===== config.mk =====
export PLATFORM = asap7
export DESIGN_NAME = mem_access_unit
export DESIGN_NICKNAME = d
export VERILOG_FILES = /design/src/rtl/mem_access_unit.sv
export SDC_FILE = /design/constraint.sdc
export NUM_CORES = 1
export LEC_CHECK = 0
export ABC_AREA = 1
export BUFFER_PORTS_ARGS = -buffer_cell BUFx2_ASAP7_75t_R
export CAP_MARGIN = 20
export CELL_PAD_IN_SITES_DETAIL_PLACEMENT = 1
export CELL_PAD_IN_SITES_GLOBAL_PLACEMENT = 2
export CORE_MARGIN = 1
export CORE_UTILIZATION = 30
export CORNER = BC
export DETAILED_ROUTE_END_ITERATION = 6
export PLACE_DENSITY = 0.76
export REMOVE_ABC_BUFFERS = 1
export SLEW_MARGIN = 20
export SYNTH_ARGS = -nofsm -noshare
export SYNTH_HDL_FRONTEND = slang
export SYNTH_SLANG_ARGS = --single-unit
export TNS_END_PERCENT = 50

===== constraint.sdc =====
# times in ps, capacitances in fF
create_clock -name clk -period 350 [get_ports clk]
set_clock_uncertainty 20 [all_clocks]
set_input_delay 17.5 -clock clk [delete_from_list [all_inputs] [get_ports clk]]
set_output_delay 17.5 -clock clk [all_outputs]
set_load 5 [all_outputs]

===== src/rtl/mem_access_unit.sv =====
// Memory stage: runs loads/stores over a req/addr_ok/data_ok data bus and
// produces the registered writeback bundle (extended load data or ALU result).
module mem_access_unit #(
  parameter int ADDR_WIDTH = 32
) (
  input  logic                  clk,
  input  logic                  reset,
  input  logic                  ex_valid,
  input  logic [3:0]            ex_mem_op,
  input  logic [ADDR_WIDTH-1:0] ex_mem_address,
  input  logic [31:0]           ex_store_data,
  input  logic                  ex_write_reg,
  input  logic [4:0]            ex_write_reg_address,
  input  logic [31:0]           ex_write_reg_data,
  input  logic                  ex_has_excep,
  input  logic [4:0]            ex_excep_code,
  input  logic [31:0]           ex_pc,
  output logic                  is_busbusy,
  output logic                  data_req,
  output logic                  data_wr,
  output logic [1:0]            data_size,
  output logic [ADDR_WIDTH-1:0] data_addr,
  output logic [31:0]           data_wdata,
  input  logic                  data_addr_ok,
  input  logic [31:0]           data_rdata,
  input  logic                  data_data_ok,
  output logic                  wb_we,
  output logic [4:0]            wb_reg_address,
  output logic [31:0]           wb_reg_data,
  output logic [4:0]            wb_excep_code,
  output logic [31:0]           wb_pc
);

  localparam logic [3:0] OP_LB  = 4'd1;
  localparam logic [3:0] OP_LBU = 4'd2;
  localparam logic [3:0] OP_LH  = 4'd3;
  localparam logic [3:0] OP_LHU = 4'd4;
  localparam logic [3:0] OP_LW  = 4'd5;
  localparam logic [3:0] OP_SB  = 4'd9;
  localparam logic [3:0] OP_SH  = 4'd10;
  localparam logic [3:0] OP_SW  = 4'd11;

  typedef enum logic [1:0] {S_IDLE, S_REQ, S_WAIT, S_DONE} state_t;

  state_t      state, state_nxt;
  logic        op_valid;
  logic        start;
  logic        data_done;
  logic [1:0]  size_dec;
  logic [31:0] wdata_dec;
  logic [31:0] load_ext;
  logic [7:0]  sel_byte;
  logic [15:0] sel_half;

  logic [3:0]  lat_op;
  logic [4:0]  lat_reg_addr;
  logic        lat_we;
  logic [31:0] lat_pc;
  logic [4:0]  lat_excep_code;
  logic [31:0] rdata_q;

  always_comb begin
    op_valid = 1'b0;
    case (ex_mem_op)
      OP_LB, OP_LBU, OP_LH, OP_LHU, OP_LW, OP_SB, OP_SH, OP_SW: op_valid = 1'b1;
      default: op_valid = 1'b0;
    endcase
  end

  assign start      = (state == S_IDLE) & ex_valid & op_valid & ~ex_has_excep;
  assign is_busbusy = start | (state == S_REQ) | (state == S_WAIT);
  // Gated by reset so an in-flight request is withdrawn in the reset cycle itself.
  assign data_req   = (state == S_REQ) & ~reset;
  assign data_done  = ((state == S_REQ) & data_addr_ok & data_data_ok) |
                      ((state == S_WAIT) & data_data_ok);

  always_comb begin
    size_dec  = 2'd2;
    wdata_dec = ex_store_data;
    case (ex_mem_op)
      OP_LB, OP_LBU, OP_SB: begin
        size_dec  = 2'd0;
        wdata_dec = {4{ex_store_data[7:0]}};
      end
      OP_LH, OP_LHU, OP_SH: begin
        size_dec  = 2'd1;
        wdata_dec = {2{ex_store_data[15:0]}};
      end
      default: ;
    endcase
  end

  always_comb begin
    sel_byte = rdata_q[7:0];
    case (data_addr[1:0])
      2'd0: sel_byte = rdata_q[7:0];
      2'd1: sel_byte = rdata_q[15:8];
      2'd2: sel_byte = rdata_q[23:16];
      2'd3: sel_byte = rdata_q[31:24];
      default: ;
    endcase
    sel_half = data_addr[1] ? rdata_q[31:16] : rdata_q[15:0];
    case (lat_op)
      OP_LB:   load_ext = {{24{sel_byte[7]}}, sel_byte};
      OP_LBU:  load_ext = {24'd0, sel_byte};
      OP_LH:   load_ext = {{16{sel_half[15]}}, sel_half};
      OP_LHU:  load_ext = {16'd0, sel_half};
      default: load_ext = rdata_q;
    endcase
  end

  always_comb begin
    state_nxt = state;
    case (state)
      S_IDLE: if (start) state_nxt = S_REQ;
      S_REQ: begin
        if (data_addr_ok && data_data_ok) state_nxt = S_DONE;
        else if (data_addr_ok)            state_nxt = S_WAIT;
      end
      S_WAIT: if (data_data_ok) state_nxt = S_DONE;
      S_DONE: state_nxt = S_IDLE;
      default: state_nxt = S_IDLE;
    endcase
  end

  always_ff @(posedge clk) begin
    if (reset) begin
      state          <= S_IDLE;
      data_wr        <= 1'b0;
      data_size      <= '0;
      data_addr      <= '0;
      data_wdata     <= '0;
      lat_op         <= '0;
      lat_reg_addr   <= '0;
      lat_we         <= 1'b0;
      lat_pc         <= '0;
      lat_excep_code <= '0;
      rdata_q        <= '0;
    end else begin
      state <= state_nxt;
      if (start) begin
        data_wr        <= ex_mem_op[3];
        data_size      <= size_dec;
        data_addr      <= ex_mem_address;
        data_wdata     <= wdata_dec;
        lat_op         <= ex_mem_op;
        lat_reg_addr   <= ex_write_reg_address;
        lat_we         <= ex_write_reg;
        lat_pc         <= ex_pc;
        lat_excep_code <= ex_excep_code;
      end
      if (data_done) rdata_q <= data_rdata;
    end
  end

  always_ff @(posedge clk) begin
    if (reset) begin
      wb_we          <= 1'b0;
      wb_reg_address <= '0;
      wb_reg_data    <= '0;
      wb_excep_code  <= '0;
      wb_pc          <= '0;
    end else begin
      case (state)
        S_DONE: begin
          wb_we          <= data_wr ? 1'b0 : lat_we;
          wb_reg_address <= lat_reg_addr;
          wb_excep_code  <= lat_excep_code;
          wb_pc          <= lat_pc;
          if (!data_wr) wb_reg_data <= load_ext;
        end
        S_IDLE: begin
          if (ex_valid && !start) begin
            wb_we          <= ex_write_reg & ~ex_has_excep;
            wb_reg_address <= ex_write_reg_address;
            wb_reg_data    <= ex_write_reg_data;
            wb_excep_code  <= ex_excep_code;
            wb_pc          <= ex_pc;
          end else begin
            wb_we <= 1'b0;
          end
        end
        default: wb_we <= 1'b0;
      endcase
    end
  end

endmodule

==> results of run 1 <==
path summary, 6_finish.rpt:
path                                endpoint  slack [ps]  cells after the start
worst min-delay path             rdata_q[27]         -11                      7
worst max-delay path              is_busbusy          38                      8
worst max register to register     wb_pc[16]          39                      6
worst min register to register  data_size[0]          21                      1
area by class of cell:
| type | instances | share of cell area (%) |
|---|---|---|
| multi-input cells | 859 | 33.9 |
| repair buffers | 1184 | 33.2 |
| flip-flops and latches | 222 | 24.7 |
| inverters | 233 | 3.93 |
| clock buffers | 23 | 2.11 |
| well taps | 176 | 1.95 |
| clock inverters | 3 | 0.205 |
per-layer routing:
metal / wire [um] / part of all wire (%)
M2: 2130 / 37
M3: 3080 / 53
M4: 442 / 7.6
M5: 167 / 2.9
M6: 0 / 0
M7: 0 / 0
power by group through the flow:
stage,clock (W),combinational [W],sequential (W)
final,0.000825,0.000897,0.00109
after global routing,0.000864,0.000933,0.00109
after CTS,0.000835,0.000751,0.00109
after detailed placement,0,0.000656,0.00112
after global placement,0,0.000653,0.00112
after floorplan,0,0.000563,0.00112
state kept, by name (all words and copies together) (netlist names), 32 cells and up:
name / cells
data_addr: 32
wb_pc: 32
rdata_q: 32
data_wdata: 32
wb_reg_data: 32
lat_pc: 32
logic make-up (layout without fill, tap and decap cells):
| family | after synthesis | after routing |
|---|---|---|
| buffers and inverters | 333 | 1443 |
| and+or+nand+nor | 261 | 261 |
| AOI/OAI and AO/OA | 598 | 598 |
| DFF | 222 | 222 |
tightest hold or removal path, delay by kind of cell:
kind                   cells  cell delay (ps)
AOI/OAI and AO/OA          1                6
buffers and inverters      6               64
cells in the mapped netlist, drive strengths merged:
| cell type | number | area [sq um] |
|---|---|---|
| OR4 | 1 | 0.102 |
| AND3 | 14 | 1.22 |
| AND2 | 9 | 0.787 |
| OAI21 | 143 | 16.7 |
| BUF | 100 | 7.81 |
| AOI211 | 9 | 1.57 |
| OR2 | 34 | 2.97 |
| NAND2 | 157 | 13.9 |
| OA21 | 87 | 8.88 |
| AO21 | 120 | 10.5 |
| INV | 233 | 10.2 |
| DFFHQN | 222 | 64.7 |
| AOI21 | 239 | 27.9 |
| NAND3 | 1 | 0.292 |
| NOR3 | 3 | 0.481 |
| NOR2 | 42 | 3.67 |
per-stage QoR:
| step | hold slack (ps) | instances | setup slack [ps] |
|---|---|---|---|
| final | -10.6 | 2700 | 37.8 |
| after global routing | -12.7 | 2700 | 20.0 |
| after CTS | -54.7 | 2249 | 29.5 |
| after detailed placement | 12.1 | 1845 | 56.9 |
| after global placement | 12.0 | 1845 | 60.4 |
| after floorplan | -7.77 | 1314 | -752 |
==> results.txt, run 1 <==
Status - finished, violations left
Violated checks - hold timing
Critical Path AT - 275 ps
Nets@finish - 2696
Final Instance Area - 263 sq um
Psw - 0.000896 W
Final core utilization - 46.3%
Tightest Hold Check Type - input pin to flip-flop
Post-synthesis simple-gate area fraction - 13.7%
RR Startpoint - state[1]
Synthesized cell area - 172 sq um
GP Congestion - 0.549
Starting DRC count in detailed routing - 141
Area of the multi-input gates - 89.1 sq um
Pin count of the biggest net entering global routing - 85
Placed inst area - 196 sq um
Compound-Gate Fraction of Synth Area - 38.1%
Internal - 0.00191 W
Crit path cell chain - NAND2x2 > INVx3 > AND3x1 > BUFx2 > NAND2x2 > BUFx6f > NAND2x1 > BUFx2
Initial Util - 30.3%
Share of cells above drive strength 1 - 53.6%
Launch point of the worst path - state[1]
Largest family of logic cells by synthesized area - compound AO/OA/AOI/OAI gates
Grt M2 use - 19.0%
Final setup viols - 0
First-pass GRT wire length - 7.56 mm
Clock transition at the registers of the reported paths - 17 ps
Cell variety after synth - 21
Fmax - 3200 MHz
Max-slew violation count - 0
Die Area - 672 sq um
Filler cell count - 4114
Slowest cell on the critical path - DFFHQNx1
Crit path launch type - flip-flop
Synthesis Warnings - 1
Root Buffer - BUFx8
CTS tree - built
XOR/XNOR share of the synthesized area - 0%
Cell Pwr Density - 10700 nW/um^2
Area Growth Syn to Fin - 52.9%
Final Hold Vio Count - 50
Critical path required time - 313 ps
Commonest cells after routing, fill and taps aside - BUFx2 (1154), AOI21x1 (239), INVx1 (227)
Max-cap violations - 0
Buf/Inv on CP - 4
Die X - 25.9 um
CTS resizes - 0
Sw Share - 31.9%
H-tree depth - 1
Post-synthesis sequential area ratio - 37.7%
Comb power frac - 31.9%
Row count - 88
Via-to-Cell Ratio - 6.21
Grt total ovfl - 0
Antenna diodes - 0
Element type at the critical path end - output pin
Overall Power - 0.00281 W
Tot GR Track Use - 8.67%
Final cycle utilization of the critical path - 89.2%
Clock Power Share - 29.4%
Chip height - 25.9 um
CTS Hold Bufs - 378
Vias in the first global route - 14600
Post-Syn Instances - 1414
Clk sink count - 222
Yosys reg bits - 222
M3 usage - 18.2%
RSZ-0062 raised after global routing - false
Port bufs - 324
Most Crowded Layer GR - M2
Pre-antenna DRT Iters - 4
Hold Crit Start - data_rdata[27]
Post-synthesis adder-cell area fraction - 0%
Hold Slack - -10.6 ps
Register area - 64.7 sq um
Delay-heaviest family, CP - buffers and inverters
Setup TNS - 0 ps
Post-CTS Setup Bufs - 0
Bufs on Longest Clock Path - 3
DR vias - 16800
Commonest non-fill, non-tap cell in the layout - BUFx2
# IOs - 325
Total Wirelength - 5.82 mm
Clock Latency Late Sink - 67 ps
Core ar. - 567 sq um
Flop pwr share - 38.7%
CP peak stage delay - 55 ps
Wire per inst - 2.16 um
Post-route minimum period - 312 ps
Crit path kind - flip-flop to output pin
Number of remaining DRC errors - 0
Syn Area/Cell - 0.121 sq um
Worst-Margin Slew - 304 ps
Peak VDD IR - 3.75 mV
CP max FO - 62
Pleak - 156 nW
M4 Usage GRT - 2.88%
Post-DP HPWL - 3.26 mm
Relative slew slack - 4.97%
Routed Antenna Nets - 0
CTS buffer count - 15
No activity file was read; power rests on OpenSTA's default activity.
==> run 2, diff against run 1 <==
--- a/config.mk
+++ b/config.mk
@@ -8,13 +8,11 @@
 export ABC_AREA = 1
 export BUFFER_PORTS_ARGS = -buffer_cell BUFx2_ASAP7_75t_R
 export CAP_MARGIN = 20
-export CELL_PAD_IN_SITES_DETAIL_PLACEMENT = 1
-export CELL_PAD_IN_SITES_GLOBAL_PLACEMENT = 2
 export CORE_MARGIN = 1
 export CORE_UTILIZATION = 30
 export CORNER = BC
 export DETAILED_ROUTE_END_ITERATION = 6
-export PLACE_DENSITY = 0.76
+export PLACE_DENSITY = 0.53
 export REMOVE_ABC_BUFFERS = 1
 export SLEW_MARGIN = 20
 export SYNTH_ARGS = -nofsm -noshare
==> run 2 against run 1 <==
The flow still finishes with violations (hold timing). Sequential cell count did not move. Clock-buffer cell count is 1 higher. Core utilization hardly changed. Maximum frequency rose by 5.6%. Register-to-register slack gained 15 ps. Critical path depth shrank 2. Sequential power is essentially flat. Wire length shrank 16%. First-iteration DRC count rose by 18%. Global-route usage down 0.71 points. Largest cell class unchanged. Critical endpoint is now wb_pc[14].
==> results.txt, run 2 (synthesis results as in run 1) <==
Total Wirelength - 4.87 mm (-16%)
Share of cells above drive strength 1 - 53.5% (-0.055 points)
Post-CTS Setup Bufs - 0 (unchanged)
Clock transition at the registers of the reported paths - 13 ps (-5 ps)
Nets@finish - 2694 (-0.074%)
Final Hold Vio Count - 53 (+6.0%)
Root Buffer - BUFx8
Initial Util - 30.3% (unchanged)
Die Area - 672 sq um (unchanged)
Psw - 0.000861 W (-3.8%)
Commonest cells after routing, fill and taps aside - BUFx2 (1152), AOI21x1 (239), INVx1 (227)
Element type at the critical path end - flip-flop
CTS tree - built
Grt total ovfl - 0 (unchanged)
Starting DRC count in detailed routing - 166 (+18%)
Hold Slack - -12.1 ps (-1.59 ps)
Pre-CTS setup slack - 69.6 ps (+12.7 ps)
Hold Crit Start - ex_pc[30]
Final setup viols - 0 (unchanged)
Sw Share - 31.0% (-0.88 points)
First-pass GRT wire length - 7.01 mm (-7.3%)
Final worst slack - 54.5 ps (+16.7 ps)
Clock Power Share - 29.1% (-0.3 points)
RSZ-0062 raised after global routing - false
Wire length on M2 - 1.85 mm (-13%)
Status - finished, violations left
CTS Hold Bufs - 376 (-0.53%)
Die X - 25.9 um (unchanged)
Clk sink count - 222 (unchanged)
Peak VDD IR - 4.17 mV (+11%)
Launch point of the worst path - state[1]
Placed inst area - 196 sq um (+0.18%)
GP Congestion - 0.547 (-0.24%)
DR WL M4 - 390 um (-12%)
RR Startpoint - state[1]
Clock Latency Late Sink - 64 ps (-2 ps)
Wire per inst - 1.80 um (-16%)
CTS resizes - 0 (unchanged)
Worst Hold Path EP - lat_pc[30]
Final Instance Area - 263 sq um (about the same)
CP max FO - 115 (+85%)
Post-route minimum period - 296 ps (-16.7 ps)
CTS buffer count - 15 (unchanged)
H-tree depth - 1 (unchanged)
Tightest Hold Check Type - input pin to flip-flop
CP peak stage delay - 53 ps (-2 ps)
Critical path required time - 377 ps (+64 ps)
Internal - 0.00192 W (+0.22%)
Vias in the first global route - 14100 (-3.2%)
Area Growth Syn to Fin - 52.9% (about the same)
Via-to-Cell Ratio - 5.98 (-3.7%)
Filler cell count - 2860 (-30%)
Cell Pwr Density - 10600 nW/um^2 (-1.1%)
Max-slew violation count - 0 (unchanged)
Core ar. - 567 sq um (unchanged)
Routed Antenna Nets - 0 (unchanged)
R2r setup slk - 54 ps (+15 ps)
Fmax - 3380 MHz (+5.6%)
Slowest cell on the critical path - DFFHQNx1
# IOs - 325 (unchanged)
Pleak - 157 nW (+0.45%)
Reg2reg path depth - 6 (unchanged)
Tot GR Track Use - 7.97% (-0.71 points)
Hold-critical path depth - 5 (-2)
Row count - 88 (unchanged)
Crit path kind - flip-flop to flip-flop
Pin count of the biggest net entering global routing - 116 (+36%)
Crit path cell chain - NAND2x2 > INVx3 > BUFx6f > OA21x2 > AO21x1 > AOI21x1
Terminus of the critical flop-to-flop path - wb_pc[14]
Max-cap violations - 0 (unchanged)
Flop pwr share - 39.2% (+0.5 points)
DR vias - 16100 (-3.8%)
Bufs on Longest Clock Path - 3 (unchanged)
Final cycle utilization of the critical path - 84.4% (-4.8 points)
Number of remaining DRC errors - 0 (unchanged)
Delay-heaviest family, CP - compound AO/OA/AOI/OAI gates
Port bufs - 324 (unchanged)
Chip height - 25.9 um (unchanged)
Relative slew slack - 22.1% (+17 points)
Violated checks - hold timing
Critical Path AT - 322 ps (+47 ps)
M3 Wirelength - 2.41 mm (-22%)
Antenna diodes - 0 (unchanged)
Buf/Inv on CP - 2 (-2)
Comb power frac - 31.8% (about the same)
Pre-antenna DRT Iters - 4 (unchanged)
Commonest non-fill, non-tap cell in the layout - BUFx2
Crit path launch type - flip-flop
Final core utilization - 46.3% (about the same)
Post-DP HPWL - 3.07 mm (-5.9%)
Worst-Margin Slew - 249 ps (-54.9 ps)
run 2: cell count changes in the layout (fill, tap and decap cells not counted):
cell       delta
BUFx6f        +6
BUFx3         -6
INVx3         -1
BUFx16f       +1
INVx8         -1
BUFx12        +3
INVx5         +1
CKINVDCx8     -1
BUFx2         -2
BUFx24        -1
BUFx4f        -2
run 2: cell type report:
type	count	area [sq um]	area share, %
multi-input combinational	859	89.1	33.9
timing repair buffer	1182	87.7	33.4
sequential	222	64.7	24.6
inverter	233	10.3	3.92
clock buffer	24	5.64	2.15
tap	176	5.13	1.95
clock inverter	1	0.102	0.0389
run 2: how the worst max path moves through the flow:
| stage | depth (start not counted) | endpoint | slack [ps] |
|---|---|---|---|
| floorplan | 6 | data_wdata[0] | -752 |
| global placement | 9 | data_size[1] | 69 |
| detailed placement | 9 | data_size[1] | 70 |
| CTS | 6 | is_busbusy | 66 |
| global route | 9 | data_addr[24] | 58 |
| finish | 6 | wb_pc[14] | 54 |
run 2: worst register-to-register path, stage delays in order (launching register included):
cell      delay (ps)
DFFHQNx1          53
NAND2x2           20
INVx3              7
BUFx6f            34
OA21x2           119
AO21x1            19
AOI21x1            9
run 2: routing by layer:
layer	up-vias	part of all wire, %	global-route usage [%]
M1	6739	-	-
M2	8543	38	17.5
M3	649	50	16.1
M4	202	8.0	2.87
M5	0	4.4	2.30
M6	0	0	0
M7	-	0	0
run 2: power by group through the flow:
stage          Combinational (W)  Clock [W]  Sequential, W
3_5_place_dp            0.000657          0        0.00112
2_1_floorplan           0.000563          0        0.00112
4_1_cts                 0.000751   0.000821        0.00109
5_1_grt                 0.000922   0.000851        0.00109
3_3_place_gp            0.000655          0        0.00112
6_report                0.000883   0.000809        0.00109
run 2: through the flow:
stage | cells | setup TNS (ps) | total power [W]
4_1_cts | 2246 | 0 | 0.00266
3_5_place_dp | 1845 | 0 | 0.00178
6_report | 2697 | 0 | 0.00278
2_1_floorplan | 1314 | -89049 | 0.00168
5_1_grt | 2697 | 0 | 0.00286
3_3_place_gp | 1845 | 0 | 0.00177
==> run 3, diff against run 2 <==
==> constraint.sdc (replaced) <==
# times in ps, capacitances in fF
create_clock -name clk -period 275 [get_ports clk]
set_clock_uncertainty 20 [all_clocks]
set_input_delay 13.75 -clock clk [delete_from_list [all_inputs] [get_ports clk]]
set_output_delay 13.75 -clock clk [all_outputs]
set_load 5 [all_outputs]
==> run 3 against run 2 <==
Cell area increased by 0.58%. Highest routed layer unchanged. Combinational power increased by 29%. Sequential power increased by 27%. Sequential share of layout area decreased by 0.14 points. First-iteration DRC count decreased by 17%. The run still ends with hold timing unresolved.
==> results.txt, run 3 (synthesis results as in run 1) <==
Port bufs - 324 (unchanged)
Comb power frac - 32.6% (+0.8 points)
Final setup viols - 0 (unchanged)
Placed inst area - 198 sq um (+0.67%)
Bufs on Longest Clock Path - 3 (unchanged)
Pin count of the biggest net entering global routing - 83 (-28%)
Routed Antenna Nets - 0 (unchanged)
Via-to-Cell Ratio - 6.06 (+1.3%)
Cell Pwr Density - 13300 nW/um^2 (+25%)
CTS tree - built
Share of cells above drive strength 1 - 53.8% (+0.30 points)
Worst-Margin Slew - 177 ps (-71.9 ps)
Fmax - 3740 MHz (+10%)
Max-cap violations - 0 (unchanged)
Peak VDD IR - 5.20 mV (+25%)
H-tree depth - 1 (unchanged)
Placed cell count - 1852 (+0.38%)
Wire per inst - 1.81 um (+0.48%)
Critical path required time - 306 ps (-71 ps)
DR vias - 16400 (+1.7%)
Area Growth Syn to Fin - 53.8%
Total Wirelength - 4.91 mm (+0.92%)
Post-route minimum period - 268 ps (-27.8 ps)
RR Startpoint - state[0]
Final Hold Vio Count - 75 (+42%)
Vias in the first global route - 14100 (+0.021%)
Psw - 0.00110 W (+27%)
Violated checks - hold timing
CP max FO - 63 (-45%)
Die X - 25.9 um (unchanged)
Number of remaining DRC errors - 0 (unchanged)
CTS buffer count - 14 (-1)
Post-DP HPWL - 3.15 mm (+2.7%)
Root Buffer - BUFx8
Initial Util - 30.3% (unchanged)
Relative slew slack - 44.6% (+22 points)
Tightest Hold Check Type - input pin to flip-flop
Clock Power Share - 27.9% (-1.2 points)
Final cycle utilization of the critical path - 97.3% (+13 points)
Commonest cells after routing, fill and taps aside - BUFx2 (1154), AOI21x1 (239), INVx1 (227)
Core ar. - 567 sq um (unchanged)
Clock Latency Late Sink - 65 ps (about the same)
Commonest non-fill, non-tap cell in the layout - BUFx2
Grt total ovfl - 0 (unchanged)
Row count - 88 (unchanged)
# IOs - 325 (unchanged)
First-pass GRT wire length - 7.12 mm (+1.5%)
Launch point of the worst path - state[0]
Fin cells - 2709 (+0.44%)
Status - finished, violations left
Hold Slack - -13.1 ps (-0.938 ps)
Flop pwr share - 39.5% (+0.3 points)
Pleak - 159 nW (+1.8%)
Hold Crit Start - ex_store_data[3]
Starting DRC count in detailed routing - 138 (-17%)
Die Area - 672 sq um (unchanged)
Crit path launch type - flip-flop
Clk sink count - 222 (unchanged)
Pre-antenna DRT Iters - 3 (-1)
Final Instance Area - 264 sq um (+0.58%)
Antenna diodes - 0 (unchanged)
Crit path kind - flip-flop to flip-flop
Sw Share - 31.3% (+0.28 points)
RSZ-0062 raised after global routing - false
Nets@finish - 2707 (+0.48%)
Critical Path AT - 298 ps (-24 ps)
Clock transition at the registers of the reported paths - 15 ps (+2 ps)
Max-slew violation count - 0 (unchanged)
Internal - 0.00241 W (+26%)
GP Congestion - 0.542 (-0.93%)
Setup TNS - 0 ps (unchanged)
Tot GR Track Use - 8.06% (+0.090 points)
Element type at the critical path end - flip-flop
Chip height - 25.9 um (unchanged)
-- run 3: power groups by stage --
stage	clock, W	sequential, W	combinational, W
after floorplan	0	0.00142	0.000717
after global placement	0	0.00142	0.000839
after detailed placement	0	0.00142	0.000842
after CTS	0.000996	0.00138	0.000963
after global routing	0.00103	0.00139	0.00119
final	0.000977	0.00138	0.00114
-- run 3: critical path, cell delays in order (launching register included) --
cell and delay [ps]:
DFFHQNx1 44, NAND2x2 18, INVx3 7, BUFx6f 17, BUFx16f 28, BUFx3 34
OA21x2 18, AO21x1 17, AOI21x1 8
-- run 3: repair_timing --
action / CTS / global route
setup buffers: 2 / 0
hold buffers: 378 / 453
endpoints found under the setup margin: 1 / 1
gates cloned: 0 / 0
gates resized for setup: 1 / 2
pin swaps: 0 / 1
endpoints found under the hold margin: 222 / 222
-- run 3: metrics by stage --
stage	power [W]	utilization, %	worst slack (ps)
6_report	0.00350	46.6	7.32
5_1_grt	0.00361	46.6	2.75
2_1_floorplan	0.00214	-	-827
3_3_place_gp	0.00226	34.9	31.0
3_5_place_dp	0.00227	34.9	30.4
4_1_cts	0.00334	40.7	0.760
-- run 3: layout make-up --
| type | count | area (sq um) |
|---|---|---|
| repair buffers | 1196 | 89.6 |
| clock inverters | 2 | 0.219 |
| multi-input cells | 859 | 89.1 |
| inverters | 233 | 10.3 |
| fillers | 2832 | 303 |
| well taps | 176 | 5.13 |
| flip-flops and latches | 222 | 64.7 |
| clock buffers | 21 | 5.15 |
-- run 3: final timing paths --
kind                         end  slack, ps  depth (start not counted)
setup reg to reg       wb_pc[27]          7                          8
setup / recovery       wb_pc[27]          7                          8
hold reg to reg     data_size[0]         23                          1
hold / removal    data_wdata[19]        -13                          6
-- run 3: layer usage --
| metal | global-route usage (%) | routed length [um] | up-vias |
|---|---|---|---|
| M7 | 0 | 0 | - |
| M6 | 0 | 0 | 0 |
| M5 | 1.88 | 188 | 0 |
| M4 | 2.44 | 377 | 205 |
| M3 | 16.9 | 2480 | 735 |
| M2 | 17.8 | 1860 | 8710 |
| M1 | - | - | 6764 |
